File: config.mk
export PLATFORM = asap7
export DESIGN_NAME = mulpop_scheduler_flat
export DESIGN_NICKNAME = d
export VERILOG_FILES = /design/src/rtl/mulpop_scheduler_pkg.sv /design/src/rtl/mulpop_scheduler_if.sv /design/src/rtl/mulpop_scheduler_rr_arbiter.sv /design/src/rtl/mulpop_scheduler.sv /design/src/flat_wrapper.sv
export SDC_FILE = /design/constraint.sdc
export NUM_CORES = 1
export LEC_CHECK = 0
export BUFFER_PORTS_ARGS = -buffer_cell BUFx2_ASAP7_75t_R
export CORE_MARGIN = 1
export CORE_UTILIZATION = 47
export CORNER = TC
export CTS_CLUSTER_DIAMETER = 25
export CTS_CLUSTER_SIZE = 16
export DETAILED_ROUTE_END_ITERATION = 12
export GPL_TIMING_DRIVEN = 1
export MAX_ROUTING_LAYER = M5
export PLACE_DENSITY = 0.77
export REMOVE_ABC_BUFFERS = 1
export SLEW_MARGIN = 15
export SYNTH_ARGS = -nofsm -noshare
export SYNTH_HDL_FRONTEND = slang
export SYNTH_SLANG_ARGS = --single-unit
export TNS_END_PERCENT = 20
File: constraint.sdc
# times in ps, capacitances in fF
create_clock -name clk -period 270 [get_ports clk]
set_input_delay 13.5 -clock clk [delete_from_list [all_inputs] [get_ports clk]]
set_output_delay 13.5 -clock clk [all_outputs]
set_load 5 [all_outputs]
File: src/rtl/mulpop_scheduler_pkg.sv
// Shared types and constants for the multiply/popcount scheduler.
package mulpop_pkg;

   typedef enum logic [1:0] {IDLE, ISSUE, WAIT, RESP} state_t;

   localparam logic [1:0] ST_OK  = 2'b11;
   localparam logic [1:0] ST_OVF = 2'b10;
   localparam logic [1:0] ST_TMO = 2'b00;

   localparam int DEF_OPW = 24;   // operand width
   localparam int W_W     = 32;   // result W width
   localparam int L_W     = 24;   // ones-count L width

   // Captured response payload, held in RESP until consumed.
   typedef struct packed {
      logic [W_W-1:0] w;
      logic [L_W-1:0] l;
      logic [1:0]     status;
   } rsp_t;

endpackage

File: src/rtl/mulpop_scheduler_if.sv
// Requester, datapath and response signals of the scheduler.
interface mulpop_scheduler_if
   import mulpop_pkg::*;
#(
   parameter int NREQ = 2,
   parameter int OPW  = DEF_OPW,
   parameter int IDW  = $clog2(NREQ)
);
   logic [NREQ-1:0]           req_valid;
   logic [NREQ-1:0]           req_ready;
   logic [NREQ-1:0][OPW-1:0]  req_a1;
   logic [NREQ-1:0][OPW-1:0]  req_a2;

   logic                      dp_start;
   logic [OPW-1:0]            dp_a1;
   logic [OPW-1:0]            dp_a2;
   logic                      dp_done;
   logic [W_W-1:0]            dp_w;
   logic [L_W-1:0]            dp_l;
   logic                      dp_ovf;

   logic                      rsp_valid;
   logic                      rsp_ready;
   logic [IDW-1:0]            rsp_id;
   logic [W_W-1:0]            rsp_w;
   logic [L_W-1:0]            rsp_l;
   logic [1:0]                rsp_status;
   logic [15:0]               op_count;
   logic                      busy;

   // Scheduler side.
   modport slave (
      input  req_valid, req_a1, req_a2, dp_done, dp_w, dp_l, dp_ovf, rsp_ready,
      output req_ready, dp_start, dp_a1, dp_a2, rsp_valid, rsp_id, rsp_w,
             rsp_l, rsp_status, op_count, busy
   );

   // Requesters plus datapath, seen from outside the scheduler.
   modport master (
      output req_valid, req_a1, req_a2, dp_done, dp_w, dp_l, dp_ovf, rsp_ready,
      input  req_ready, dp_start, dp_a1, dp_a2, rsp_valid, rsp_id, rsp_w,
             rsp_l, rsp_status, op_count, busy
   );
endinterface

File: src/rtl/mulpop_scheduler_rr_arbiter.sv
// Combinational round-robin picker: first requester at or above ptr, wrapping.
module rr_arbiter #(
   parameter int NREQ = 2,
   parameter int IDW  = $clog2(NREQ)
) (
   input  logic [NREQ-1:0] req,
   input  logic [IDW-1:0]  ptr,
   input  logic            en,
   output logic [NREQ-1:0] grant,
   output logic [IDW-1:0]  id
);
   logic [IDW:0] pos;
   logic         found;

   // Scan NREQ positions starting at ptr; first hit wins.
   always_comb begin
      grant = '0;
      id    = '0;
      found = 1'b0;
      pos   = '0;
      for (int k = 0; k < NREQ; k++) begin
         pos = {1'b0, ptr} + (IDW+1)'(k);
         if (pos >= (IDW+1)'(NREQ)) pos = pos - (IDW+1)'(NREQ);
         if (en && !found && req[pos[IDW-1:0]]) begin
            grant[pos[IDW-1:0]] = 1'b1;
            id                  = pos[IDW-1:0];
            found               = 1'b1;
         end
      end
   end
endmodule

File: src/rtl/mulpop_scheduler.sv
// Round-robin scheduler for a shared multiply/popcount datapath with timeout.
module mulpop_scheduler
   import mulpop_pkg::*;
#(
   parameter int NREQ    = 2,
   parameter int OPW     = DEF_OPW,
   parameter int TIMEOUT = 64,
   parameter int IDW     = $clog2(NREQ)
) (
   input logic          clk,
   input logic          reset,
   mulpop_scheduler_if.slave bus
);
   localparam int TW = $clog2(TIMEOUT + 1);

   state_t          state, state_nx;
   logic [IDW-1:0]  ptr;
   logic [IDW-1:0]  gid;
   logic [OPW-1:0]  a1, a2;
   logic [TW-1:0]   timer;
   rsp_t            rsp_q;
   logic [15:0]     cnt;
   logic [NREQ-1:0] grant;
   logic [IDW-1:0]  gnt_id;
   logic            expire;

   // Grants only offered from IDLE and never while reset is held.
   rr_arbiter #(.NREQ(NREQ), .IDW(IDW)) u_arb (
      .req   (bus.req_valid),
      .ptr   (ptr),
      .en    (state == IDLE && !reset),
      .grant (grant),
      .id    (gnt_id)
   );

   assign expire = (timer == TW'(TIMEOUT - 1));

   // State register.
   always_ff @(posedge clk) begin
      if (reset) state <= IDLE;
      else       state <= state_nx;
   end

   // Next-state logic; dp_done takes priority over the expiry check.
   always_comb begin
      state_nx = state;
      case (state)
         IDLE:  if (|grant) state_nx = ISSUE;
         ISSUE: state_nx = WAIT;
         WAIT:  if (bus.dp_done || expire) state_nx = RESP;
         RESP:  if (bus.rsp_ready) state_nx = IDLE;
         default: state_nx = IDLE;
      endcase
   end

   // Operand latch, timer, result capture, counter and fairness pointer.
   always_ff @(posedge clk) begin
      if (reset) begin
         ptr   <= '0;
         gid   <= '0;
         a1    <= '0;
         a2    <= '0;
         timer <= '0;
         rsp_q <= '0;
         cnt   <= '0;
      end else begin
         case (state)
            IDLE: if (|grant) begin
               a1  <= bus.req_a1[gnt_id];
               a2  <= bus.req_a2[gnt_id];
               gid <= gnt_id;
            end
            ISSUE: timer <= '0;
            WAIT: begin
               timer <= timer + 1'b1;
               if (bus.dp_done)
                  rsp_q <= '{w: bus.dp_w, l: bus.dp_l,
                             status: bus.dp_ovf ? ST_OVF : ST_OK};
               else if (expire)
                  rsp_q <= '{w: '0, l: '0, status: ST_TMO};
            end
            RESP: if (bus.rsp_ready) begin
               if (rsp_q.status != ST_TMO) cnt <= cnt + 16'd1;
               ptr <= (gid == IDW'(NREQ - 1)) ? '0 : gid + 1'b1;
            end
            default: ;
         endcase
      end
   end

   assign bus.req_ready  = grant;
   assign bus.dp_start   = (state == ISSUE);
   assign bus.dp_a1      = a1;
   assign bus.dp_a2      = a2;
   assign bus.rsp_valid  = (state == RESP);
   assign bus.rsp_id     = gid;
   assign bus.rsp_w      = rsp_q.w;
   assign bus.rsp_l      = rsp_q.l;
   assign bus.rsp_status = rsp_q.status;
   assign bus.op_count   = cnt;
   assign bus.busy       = (state != IDLE);
endmodule

File: src/flat_wrapper.sv
// flat-port wrapper written by rule: the top's interface ports become plain ports
module mulpop_scheduler_flat import mulpop_pkg::*;
#(
   parameter int NREQ    = 2,
   parameter int OPW     = DEF_OPW,
   parameter int TIMEOUT = 64,
   parameter int IDW     = $clog2(NREQ)
)
  (clk, reset, bus_req_valid, bus_req_a1, bus_req_a2, bus_dp_done, bus_dp_w, bus_dp_l, bus_dp_ovf, bus_rsp_ready, bus_req_ready, bus_dp_start, bus_dp_a1, bus_dp_a2, bus_rsp_valid, bus_rsp_id, bus_rsp_w, bus_rsp_l, bus_rsp_status, bus_op_count, bus_busy);
  mulpop_scheduler_if #(.NREQ(NREQ), .OPW(OPW), .IDW(IDW)) bus_i ();
  input logic clk;
  input logic reset;
  input wire logic [$bits(bus_i.req_valid)-1:0] bus_req_valid;
  input wire logic [$bits(bus_i.req_a1)-1:0] bus_req_a1;
  input wire logic [$bits(bus_i.req_a2)-1:0] bus_req_a2;
  input wire logic [$bits(bus_i.dp_done)-1:0] bus_dp_done;
  input wire logic [$bits(bus_i.dp_w)-1:0] bus_dp_w;
  input wire logic [$bits(bus_i.dp_l)-1:0] bus_dp_l;
  input wire logic [$bits(bus_i.dp_ovf)-1:0] bus_dp_ovf;
  input wire logic [$bits(bus_i.rsp_ready)-1:0] bus_rsp_ready;
  output wire logic [$bits(bus_i.req_ready)-1:0] bus_req_ready;
  output wire logic [$bits(bus_i.dp_start)-1:0] bus_dp_start;
  output wire logic [$bits(bus_i.dp_a1)-1:0] bus_dp_a1;
  output wire logic [$bits(bus_i.dp_a2)-1:0] bus_dp_a2;
  output wire logic [$bits(bus_i.rsp_valid)-1:0] bus_rsp_valid;
  output wire logic [$bits(bus_i.rsp_id)-1:0] bus_rsp_id;
  output wire logic [$bits(bus_i.rsp_w)-1:0] bus_rsp_w;
  output wire logic [$bits(bus_i.rsp_l)-1:0] bus_rsp_l;
  output wire logic [$bits(bus_i.rsp_status)-1:0] bus_rsp_status;
  output wire logic [$bits(bus_i.op_count)-1:0] bus_op_count;
  output wire logic [$bits(bus_i.busy)-1:0] bus_busy;
  assign bus_i.req_valid = bus_req_valid;
  assign bus_i.req_a1 = bus_req_a1;
  assign bus_i.req_a2 = bus_req_a2;
  assign bus_i.dp_done = bus_dp_done;
  assign bus_i.dp_w = bus_dp_w;
  assign bus_i.dp_l = bus_dp_l;
  assign bus_i.dp_ovf = bus_dp_ovf;
  assign bus_i.rsp_ready = bus_rsp_ready;
  assign bus_req_ready = bus_i.req_ready;
  assign bus_dp_start = bus_i.dp_start;
  assign bus_dp_a1 = bus_i.dp_a1;
  assign bus_dp_a2 = bus_i.dp_a2;
  assign bus_rsp_valid = bus_i.rsp_valid;
  assign bus_rsp_id = bus_i.rsp_id;
  assign bus_rsp_w = bus_i.rsp_w;
  assign bus_rsp_l = bus_i.rsp_l;
  assign bus_rsp_status = bus_i.rsp_status;
  assign bus_op_count = bus_i.op_count;
  assign bus_busy = bus_i.busy;
  mulpop_scheduler #(.NREQ(NREQ), .OPW(OPW), .TIMEOUT(TIMEOUT), .IDW(IDW)) u_core (.clk(clk), .reset(reset), .bus(bus_i));
endmodule
======== Word-level counts from Yosys, hierarchy flattened ========
Cells that the tools add are included.
storage, ports and cells
  bits in registers ....................... 133
  input port bits ......................... 159
  output and inout bits ................... 128
  logic and storage cells ................. 79
cells by class
  add/sub/neg operators ................... 6
  magnitude comparators ................... 7
  eq/ne operators ......................... 7
  muxes and demuxes ....................... 28
  bitwise operators ....................... 1
  reductions and logical operators ........ 20
operators by type and width
  operator                 number
  $mux W58                 2
  $mux W24                 4
  $add A16 B1 Y16 const B  1
  $pmux W7 S2              1
  $mux W1                  13
  $mux W2                  5
  $pmux W2 S4              1
  $reduce_bool A2 Y1       4
  $add A7 B1 Y7 const B    1
  $eq A7 B6 Y1 const B     1
  $logic_and A1 B1 Y1      6
  $lt A1 B2 Y1 const B     3
  $reduce_and A2 Y1        3
  $reduce_and A3 Y1        2
  $eq A2 B2 Y1 const B     2
  $ne A2 B2 Y1 const B     2
  $add A1 B1 Y2 const B    1
  $demux W1 S1             2
  $eq A2 B1 Y1 const B     1
  $ge A1 B1 Y1 const B     2
  $ge A1 B2 Y1 const B     1
  $ge A2 B2 Y1 const B     1
  $logic_not A1 Y1         2
  $logic_not A2 Y1         1
  other kinds (6)          7

======== Longest topological paths before layout ========
Gate-level depths: netlist (run 1).
  depth after elaboration ................. 13
  mapped depth ............................ 7
  gate-level depth less buffers ........... 5

======== Modules after synthesis ========
Synthesis (run 1) repeated with hierarchy kept, for this count alone.
unflattened totals
  cells, all modules ...................... 689
  area total of the unflattened synthesis .. 87.917 sq um
by module, submodules not included
  module            instances  cells each  area each (sq um)  seq. area each (sq um)
  mulpop_scheduler  1          684         87.495             38.783
  rr_arbiter        1          5           0.423              0.000

======== Worst setup path after synthesis (run 1) ========
No wires, ideal clock.
  kind .................................... register to register
  start point ............................. reg u_core.state[0]
  end point ............................... reg u_core.cnt[6], in the netlist u_core.bus.op_count[6]
  library setup time ...................... 20.1 ps
  arrival time ............................ 248.3 ps
  data required time ...................... 249.9 ps
  setup slack ............................. 1.6 ps
  stages on the path, launching flop included .. 7
  clock period less this slack ............ 268.4 ps
  cell sequence ........................... DFFHQNx1 > BUFx6f > OR2x2 > OR4x1 > BUFx3 > OAI21x1 > OA211x2
on the way
  cells in the longest elaborated chain, start to end .. 2
RTL lines
  what                                RTL line                text
  from (decl)                         mulpop_scheduler.sv:16  state_t state, state_nx;
  from (signal assigned)              mulpop_scheduler.sv:41  else state <= state_nx;
  $eq A2 B2 Y1                        mulpop_scheduler.sv:67  case (state)
  $reduce_and A3 Y1 (no source line)  --
  to (signal assigned)                mulpop_scheduler.sv:83  if (rsp_q.status != ST_TMO) cnt <= cnt + 16'd1;
  to (decl)                           mulpop_scheduler.sv:22  logic [15:0] cnt;
Every way passes these cells.
A chain may end at the register's enable or synchronous reset.

======== Worst setup path after layout (run 1) ========
  start point ............................. reg u_core.ptr
  end point ............................... out bus_req_ready[1]
on the way
  cells in the longest elaborated chain, start to end .. 10
  elaborated cells between the ends (all ways) .. 29
  those cells by class .................... add/sub: 3; order compare: 6; mux: 13; bitwise: 1; reduce/logical: 6
RTL lines
  what                                                                   RTL line                           text
  from (decl)                                                            mulpop_scheduler.sv:17             logic [IDW-1:0] ptr;
  from (signal assigned)                                                 mulpop_scheduler.sv:84             ptr <= (gid == IDW'(NREQ - 1)) ? '0 : gid + 1'b1;
  parallel branches: the longest is 9 deep, another holds $add A1 B1 Y2  --
  $mux W2 *                                                              mulpop_scheduler_rr_arbiter.sv:24  if (en && !found && req[pos[IDW-1:0]]) begin
  to (decl)                                                              flat_wrapper.sv:21                 output wire logic [$bits(bus_i.req_ready)-1:0] bus_req_ready;
Mark *: on every way between the ends. The select of a mux whose other input is x is not followed.

==> results.yml, run 1 <==
timing:
  slew-limit-headroom_pct: 71.43
  grt_setup_unrepaired: "true"
  setup_viol: 33
  max_freq_mhz: 3526
  finalCriticalPeriod_ps: 283.6
  setup_tns_ps: -114.5
  timing.final.hold_violations: 0
  timing.final.crit_share_pct: 105.0
  slew_viol_final: 0
  timing.final.ws_setup_ps: -13.60
  worst_slew_pin_slew_ps: 91.42
  finClkSkew_ps: 4.849
detailed_routing:
  wl_m4_um: 393
  vias_per_cell: 6.698
  highest_layer: "M5"
  routed_wl_um: 3423
  antenna_left: 0
  drt_pass1_iterations: 4
  wl_per_cell_um: 2.161
  drt_iter0_drc: 174
  m3_length_um: 1789
  wl_m2_um: 1035
  vias: 10610
  drcViolationCount: 0
run:
  maxCapViolations: 0
global_route:
  grt_max_degree: 50
  grt_pass1_wl_um: 4549
  grt_pass1_vias: 9468
  overflow: 0
  grt.total_usage_pct: 16.18
cts:
  cts_tree: "built"
  clock_sinks: 133
  htreeDepth: 4
  cts_max_path_buffers: 2
  insertion_delay_ps: 83
  cts.clk_slew.worst_paths_ps: 16
  numCtsBuffers: 17
  cts-root-buf: "BUFx4"
power:
  irDropWorstVdd_mv: 4.690
  p_sw_mw: 0.5273
  leakagePower_nw: 164.1
  p_int_mw: 1.292
  combPwrFrac_pct: 24.2
  seq_power_share_pct: 35.9
  switching_share_pct: 28.99
  power.density_nw_per_um2: 11270
  power_mw: 1.819
  power_frac_clock_pct: 39.9
layout:
  drive_gt1_share_pct: 66.33
  area_growth_pct: 57.16
  final_cells: 1584
  nets: 1622
  diodes: 0
  final_cell_area_um2: 161.4
logic_synthesis:
  netlist_area_um2: 102.7
  yosysWarningCount: 1
  seq_area_frac_synth_pct: 37.76
  synthCells: 809
  synthTopCellsByArea: "DFFHQNx1, OA21x2, AND3x1"
  yosys_most_used_dff: "DFFHQNx1"
  ys_ff_latch: 133
  synth_top_area_cell: "DFFHQNx1"
  syn_area_per_cell_um2: 0.1270
  synth-async-reset-ratio_pct: 0
  yosysTopAreaCellShare_pct: 37.76
  synth_cell_type_count: 27
  synthTopCellsByCount: "INVx1, DFFHQNx1, AND3x1, OA21x2, AND2x2"
  yosysMostFrequentCell: "INVx1"
die:
  ioPinCount: 287
  die-height_um: 16.78
  die-area_um2: 281.7
  die_x_um: 16.78
  coreArea_um2: 214.9
  row_count: 54
  start_util_pct: 47.79
placement:
  routabilityCongestion: 0.6269
  placed_cell_area_um2: 126.0
  io_buffers: 286
  hpwl_um: 1844
  dp.cells: 1179
critical_path:
  r2r_slack_ps: -8
  critPathRequiredTime_ps: 257
  crit_family: "simple AND/OR/NAND/NOR gates"
  worstSetupPathType: "register to primary output"
  rr_endpoint: "u_core.bus.dp_a1[4]$_SDFFE_PP0P_"
  critical_path_arrival_ps: 270
  cp-start-kind: "register"
  rr_startpoint: "u_core.ptr$_SDFFE_PP0P_"
  cp_slowest_cell: "DFFHQNx1"
  max_stage_delay_ps: 59
  rr_worst_depth: 6
  end_kind: "primary output"
  worstPathBufferInverterCount: 3
  crit_fanout: 3
  path_cells: "AND2x2 -> OR4x1 -> INVx2 -> BUFx12f -> BUFx12f"
  cpMostUsedCell: "BUFx12f"
min_path:
  hold_path_end: "u_core.state[0]$_SDFFE_PP0P_"
  holdCritPathClass: "input port to register"
  hold_start: "bus_dp_done"
  whs_path_depth: 5
outcome:
  violations: "setup timing"
  outcome: "finished, violations left"
[power groups by stage]
stage	registers, mW	clock network [mW]	logic [mW]
2_1_floorplan	0.671	0	0.221
3_3_place_gp	0.671	0	0.323
3_5_place_dp	0.671	0	0.324
4_1_cts	0.652	0.724	0.391
5_1_grt	0.654	0.741	0.453
6_report	0.653	0.726	0.440
[how the worst max path moves through the flow]
stage / startpoint / end / slack, ps / cells after the start
global placement: u_core.state[0]$_SDFFE_PP0P_ / u_core.bus.op_count[8]$_SDFFE_PP0P_ / 12 / 5
floorplan: u_core.state[0]$_SDFFE_PP0P_ / u_core.bus.dp_a1[0]$_SDFFE_PP0P_ / -307 / 4
CTS: u_core.ptr$_SDFFE_PP0P_ / bus_req_ready[1] / -18 / 5
detailed placement: u_core.state[0]$_SDFFE_PP0P_ / u_core.bus.op_count[12]$_SDFFE_PP0P_ / 9 / 5
global route: u_core.ptr$_SDFFE_PP0P_ / bus_req_ready[1] / -25 / 5
finish: u_core.ptr$_SDFFE_PP0P_ / bus_req_ready[1] / -14 / 5
[worst register-to-register path, stage by stage, from the launching register on]
cell      delay [ps]
DFFHQNx1          59
AND2x2            27
OR4x1             44
BUFx3             23
BUFx10            28
OA21x2            62
OA31x2            29
[per-layer routing]
metal | vias to the layer above | GRT usage (%)
M7 | - | -
M6 | 0 | -
M5 | 0 | 4.653
M4 | 253 | 5.618
M3 | 925 | 25.74
M2 | 5423 | 24.68
M1 | 4009 | -
[logic make-up (layout without fill, tap and decap cells)]
| family | count (synthesis) | after routing | share of synthesized area [%] |
|---|---|---|---|
| buf+inv | 206 | 873 | 11.34 |
| simple gates | 229 | 229 | 19.94 |
| compound gates | 238 | 238 | 30.49 |
| xor+xnor | 3 | 3 | 0.4684 |
| flops | 133 | 133 | 37.76 |
[through the flow]
step                util, %  worst slack (ps)  hold WS (ps)
floorplan                 -            -307.4         8.209
global placement      58.61             11.53         49.19
detailed placement    58.61             9.380         49.12
CTS                   70.68            -17.89        -29.46
global route          75.11            -24.50        0.1632
finish                75.11            -13.60         1.360
[registers in the layout, summed over array words and instances, names as in the netlist]
register               count
u_core.bus.dp_a1          24
u_core.bus.dp_a2          24
u_core.bus.op_count       16
u_core.bus.rsp_id          1
u_core.bus.rsp_l          24
u_core.bus.rsp_status      2
u_core.bus.rsp_w          32
u_core.ptr                 1
u_core.state               2
u_core.timer               7
[repair_timing]
action | 4_1_cts | 5_1_grt
setup buffers | 5 | 6
cloned | 0 | 1
pin swaps | 4 | 8
endpoints found under the setup margin | 3 | 104
endpoints found under the hold margin | 118 | 59
resized for setup | 18 | 13
hold buffers | 245 | 117
[placed cells by master (no fill, tap or decap), types with 2 or more instances in the layout]
cell type / n
AND2x2: 61
AND2x4: 2
AND3x1: 119
AND5x1: 2
AO21x1: 5
AOI211x1: 4
AOI21x1: 53
AOI221x1: 2
BUFx10: 18
BUFx12f: 2
BUFx2: 644
BUFx24: 4
BUFx3: 37
BUFx4f: 3
BUFx6f: 17
CKINVDCx6p67: 2
DFFHQNx1: 132
INVx1: 133
INVx2: 2
INVx3: 2
INVx5: 4
INVx6: 3
NAND2x1: 6
NOR2x1: 6
OA211x2: 4
OA21x2: 112
OA31x2: 48
OAI21x1: 9
OR2x2: 4
OR3x1: 11
OR4x1: 8
OR5x1: 5
XNOR2x2: 3
[layout make-up]
type	count	area (µm²)
Sequential cell	133	38.80
Timing Repair Buffer	704	53.83
Fill cell	825	53.51
Clock inverter	10	1.750
Tap cell	108	3.149
Multi-Input combinational cell	470	52.56
Inverter	137	6.109
Clock buffer	22	5.234
No activity file was read; power rests on OpenSTA's default activity.
==> run 2, diff against run 1 <==
--- a/config.mk
+++ b/config.mk
@@ -5,6 +5,8 @@
 export SDC_FILE = /design/constraint.sdc
 export NUM_CORES = 1
 export LEC_CHECK = 0
+export ABC_AREA = 1
+export ABC_CLOCK_PERIOD_IN_PS = 270
 export BUFFER_PORTS_ARGS = -buffer_cell BUFx2_ASAP7_75t_R
 export CORE_MARGIN = 1
 export CORE_UTILIZATION = 47
==> results.yml, run 2 <==
placement:
  dp.cells: 1238
  routabilityCongestion: 0.6312
  hpwl_um: 1873
  post-place-ws_ps: 21.53
  placed_cell_area_um2: 126.7
  io_buffers: 286
layout:
  final_cells: 1658
  final_common_cell: "BUFx2"
  drive_gt1_share_pct: 49.35
  area_growth_pct: 56.37
  final_cell_area_um2: 163.2
  nets: 1697
  layout_common_cells: "BUFx2, NAND2x1, INVx1"
  diodes: 0
  largest_reg_flops: 32
  utilization_pct: 75.39
timing:
  finClkSkew_ps: 5.629
  timing.final.crit_share_pct: 100.1
  max_freq_mhz: 3700
  grt_setup_unrepaired: "true"
  slew-limit-headroom_pct: 34.13
  setup_viol: 1
  finalCriticalPeriod_ps: 270.3
  slew_viol_final: 0
  timing.final.ws_setup_ps: -0.3071
  timing.final.hold_violations: 0
  worst_slew_pin_slew_ps: 210.8
  setup_tns_ps: -0.3071
logic_synthesis:
  seq_area_frac_synth_pct: 37.15
  synthTopCellsByArea: "DFFHQNx1, NAND2x1, AOI21x1"
  yosysWarningCount: 1
  netlist_area_um2: 104.4
  syn_area_per_cell_um2: 0.1194
  synthCells: 874
  yosys_most_used_dff: "DFFHQNx1"
  synthTopCellsByCount: "NAND2x1, INVx1, DFFHQNx1, AOI21x1, OAI21x1"
  synth-async-reset-ratio_pct: 0
  ys_ff_latch: 133
  yosysTopAreaCellShare_pct: 37.15
  yosysMostFrequentCell: "NAND2x1"
  synth_cell_type_count: 29
  synth_top_area_cell: "DFFHQNx1"
cts:
  cts_tree: "built"
  cts.clk_slew.worst_paths_ps: 17
  cts-root-buf: "BUFx4"
  numCtsBuffers: 17
  cts_max_path_buffers: 2
  insertion_delay_ps: 83
  htreeDepth: 4
  clock_sinks: 133
outcome:
  outcome: "finished, violations left"
  violations: "setup timing"
detailed_routing:
  drt_iter0_drc: 204
  drcViolationCount: 0
  antenna_left: 0
  vias: 10570
  routed_wl_um: 3324
  vias_per_cell: 6.378
  drt_pass1_iterations: 4
  wl_per_cell_um: 2.005
die:
  die-height_um: 16.90
  ioPinCount: 287
  die_x_um: 16.90
  coreArea_um2: 216.5
  start_util_pct: 48.22
  row_count: 54
  die-area_um2: 285.7
critical_path:
  critical_path_arrival_ps: 257
  end_kind: "primary output"
  critPathRequiredTime_ps: 257
  crit_fanout: 15
  worstSetupPathType: "register to primary output"
  cp-start-kind: "register"
global_route:
  grt_pass1_wl_um: 4619
  grt.total_usage_pct: 16.30
  overflow: 0
  grt_pass1_vias: 9299
  grt_max_degree: 73
min_path:
  holdCritPathClass: "input port to register"
power:
  irDropWorstVdd_mv: 6.316
  leakagePower_nw: 161.2
  power.density_nw_per_um2: 13240
run:
  maxCapViolations: 0
==> run 2: cell types whose count changed after synthesis, sizes merged, moves of 57 or more <==
cell	before	now
AOI21	53	115
OA21	112	5
OAI21	9	67
NAND2	7	174
AND3	120	10
AO21	5	62
==> run 2: worst paths after layout <==
path	start	to	slack (ps)	depth (start not counted)
max	u_core.state[1]$_SDFFE_PP0P_	bus_req_ready[1]	-0.3	5
min	bus_dp_w[18]	u_core.bus.rsp_w[18]$_SDFFE_PP0P_	4	6
max reg2reg	u_core.state[1]$_SDFFE_PP0P_	u_core.bus.rsp_w[5]$_SDFFE_PP0P_	3	7
min reg2reg	u_core.bus.op_count[8]$_SDFFE_PP0P_	u_core.bus.op_count[8]$_SDFFE_PP0P_	58	1
==> run 2: where the power goes <==
group	switching, mW	leakage, nW	total, mW	internal [mW]
registers	0.0168	29.4	0.688	0.671
logic	0.425	122	0.727	0.302
clock network	0.253	9.94	0.746	0.493
total	0.695	161	2.16	1.47
==> run 2: critical path, cell delays in order (launching register included) <==
cell      delay [ps]
DFFHQNx1          57
AND2x4            28
NAND2x2           19
NOR2x2            18
BUFx12f           24
BUFx12f           22
==> run 2: metal layers <==
layer  GRT usage (%)  vias up  routed length [µm]
M1                 -     4092                   -
M2             26.43     5437                1045
M3             25.38      892                1677
M4             6.320      153                 488
M5             2.958        0                 112
M6                 -        0                   0
M7                 -        -                   0
==> run 2: kinds of logic after synthesis <==
kind of cell | synth area share (%)
AND/OR/NAND/NOR | 25.04
AO/OA/AOI/OAI | 26.97
buffers and inverters | 10.84
flip-flops | 37.15
==> run 2: metrics by stage <==
| stage | power, mW | hold WS (ps) |
|---|---|---|
| after global routing | 2.206 | 0.4808 |
| after detailed placement | 1.271 | 41.92 |
| after CTS | 2.101 | -29.81 |
| after floorplan | 1.100 | 8.209 |
| after global placement | 1.269 | 41.64 |
| final | 2.162 | 4.261 |
==> run 2: what timing repair did <==
item                                    4_1_cts  5_1_grt
cloned                                        2        1
endpoints found under the hold margin       126       75
hold buffers                                257      116
resized for setup                            16       17
pin swaps                                     3        7
endpoints found under the setup margin        3       64
setup buffers                                 6        8
==> run 2: cell type report <==
cell class / instances / area (µm²)
Multi-Input combinational cell: 538 / 54.49
Timing Repair Buffer: 704 / 53.81
Fill cell: 891 / 53.28
Sequential cell: 133 / 38.78
Inverter: 144 / 6.415
Clock buffer: 26 / 6.153
Tap cell: 108 / 3.149
Clock inverter: 5 / 0.4374
==> run 3, diff against run 2 <==
--- a/config.mk
+++ b/config.mk
@@ -17,7 +17,6 @@
 export GPL_TIMING_DRIVEN = 1
 export MAX_ROUTING_LAYER = M5
 export PLACE_DENSITY = 0.77
-export REMOVE_ABC_BUFFERS = 1
 export SLEW_MARGIN = 15
 export SYNTH_ARGS = -nofsm -noshare
 export SYNTH_HDL_FRONTEND = slang
==> results.yml, run 3 (synthesized netlist as in run 2, its figures left out) <==
timing:
  slew-limit-headroom_pct: 25.74
  timing.final.hold_violations: 6
  timing.final.crit_share_pct: 99.06
  holdWs_ps: -4.080
  grt_setup_unrepaired: "true"
  timing.final.ws_setup_ps: 2.527
  setup_tns_ps: 0
  max_freq_mhz: 3739
  slew_viol_final: 0
  setup_viol: 0
  finClkSkew_ps: 5.126
  worst_slew_pin_slew_ps: 237.6
  finalCriticalPeriod_ps: 267.5
detailed_routing:
  wl_m4_um: 348
  vias_per_cell: 6.238
  drt_pass1_iterations: 4
  drcViolationCount: 0
  antenna_left: 0
  vias: 10440
  m3_length_um: 1647
  drt_iter0_drc: 96
  routed_wl_um: 3230
  wl_per_cell_um: 1.930
  wl_m2_um: 1038
critical_path:
  rr_startpoint: "u_core.state[1]$_SDFFE_PP0P_"
  worstPathBufferInverterCount: 2
  crit_fanout: 5
  critical_path_arrival_ps: 254
  path_cells: "AND2x4 -> NAND2x2 -> NOR2x2 -> BUFx6f -> BUFx6f"
  end_kind: "primary output"
  critPathRequiredTime_ps: 257
  crit_start: "u_core.state[1]$_SDFFE_PP0P_"
  r2r_slack_ps: 3
  rr_worst_depth: 9
  worstSetupPathType: "register to primary output"
  cpMostUsedCell: "BUFx6f"
  max_stage_delay_ps: 57
  cp_slowest_cell: "DFFHQNx1"
  rr_endpoint: "u_core.bus.dp_a2[17]$_SDFFE_PP0P_"
  cp-start-kind: "register"
  crit_family: "simple AND/OR/NAND/NOR gates"
placement:
  post-place-ws_ps: 16.73
  hpwl_um: 1782
  routabilityCongestion: 0.5891
  io_buffers: 286
die:
  die_x_um: 16.90
  row_count: 54
  die-height_um: 16.90
  coreArea_um2: 216.5
  ioPinCount: 287
  start_util_pct: 48.22
  die-area_um2: 285.7
layout:
  layout_common_cells: "BUFx2, NAND2x1, INVx1"
  area_growth_pct: 56.13
  nets: 1713
  drive_gt1_share_pct: 50.00
  largest_reg_flops: 32
  final_common_cell: "BUFx2"
  fillCellCount: 858
  seq_area_um2: 38.78
  diodes: 0
  multi_input_area_um2: 54.59
min_path:
  holdCritPathClass: "input port to register"
  hold_start: "reset"
  whs_path_depth: 3
  hold_path_end: "u_core.timer[5]$_SDFFE_PP0P_"
cts:
  numCtsBuffers: 17
  cts.clk_slew.worst_paths_ps: 15
  cts_tree: "built"
  htreeDepth: 4
  clock_sinks: 133
  insertion_delay_ps: 84
  cts_max_path_buffers: 2
  cts-root-buf: "BUFx4"
global_route:
  grt_pass1_vias: 9403
  grt.total_usage_pct: 15.51
  overflow: 0
  grt_pass1_wl_um: 4440
  grt_max_degree: 68
power:
  p_int_mw: 1.345
  switching_share_pct: 33.98
  power_mw: 2.038
  p_sw_mw: 0.6926
  leakagePower_nw: 158.7
  irDropWorstVdd_mv: 4.535
  power_frac_clock_pct: 30.7
  combPwrFrac_pct: 35.5
  seq_power_share_pct: 33.7
  power.density_nw_per_um2: 12500
outcome:
  violations: "hold timing"
  outcome: "finished, violations left"
run:
  maxCapViolations: 0
logic_synthesis:
  synth_nets: 1033
-- run 3: cell types whose count changed in the layout (fill, tap and decap cells not counted) --
cell and delta:
BUFx4 -1, BUFx10 -7, BUFx24 -3, INVx3 +2, INVx1 -2, INVx5 +1
BUFx3 +6, AND3x2 -1, BUFx6f +13, BUFx2 +10, AND3x4 +1, BUFx12f -2
BUFx4f -4, INVx2 +3
-- run 3: power by group through the flow --
stage / sequential, mW / clock [mW] / combinational (mW)
floorplan: 0.707 / 0 / 0.435
global placement: 0.706 / 0 / 0.566
detailed placement: 0.706 / 0 / 0.568
CTS: 0.687 / 0.630 / 0.657
global route: 0.689 / 0.649 / 0.749
finish: 0.688 / 0.626 / 0.724
-- run 3: area by class of cell --
type | instances | area share, %
Timing Repair Buffer | 720 | 33.53
Sequential cell | 133 | 23.79
Multi-Input combinational cell | 538 | 33.49
Inverter | 144 | 3.945
Clock inverter | 9 | 0.4652
Tap cell | 108 | 1.932
Clock buffer | 22 | 2.845
-- run 3: timing repair --
| item | CTS | global route |
|---|---|---|
| pin swaps | 3 | 4 |
| setup buffers | 6 | 13 |
| hold endpoints to repair | 123 | 84 |
| setup endpoints to repair | 3 | 48 |
| resized for setup | 12 | 17 |
| hold buffers | 257 | 122 |
| gates cloned | 2 | 3 |
-- run 3: how the worst max path moves through the flow --
stage,cells past startpoint,end
floorplan,6,u_core.bus.op_count[3]$_SDFFE_PP0P_
global placement,8,u_core.bus.op_count[1]$_SDFFE_PP0P_
detailed placement,8,u_core.bus.op_count[1]$_SDFFE_PP0P_
CTS,5,bus_req_ready[0]
global route,5,bus_req_ready[0]
finish,5,bus_req_ready[0]
-- run 3: routing by layer --
metal	track usage, %	part of all wire [%]
M2	24.59	32
M3	24.48	51
M4	4.609	11
M5	4.444	6.1
M6	-	0
M7	-	0
-- run 3: stage by stage --
stage | instance area [µm²] | instances | utilization [%]
after floorplan | 104.4 | 874 | -
after global placement | 126.9 | 1240 | 58.61
after detailed placement | 126.9 | 1240 | 58.61
after CTS | 152.1 | 1536 | 70.24
after global routing | 163.0 | 1674 | 75.28
final | 163.0 | 1674 | 75.28
-- run 3: worst min-delay path, cell delays in order --
cell,delay (ps)
BUFx4f,14
BUFx6f,43
AOI21x1,18
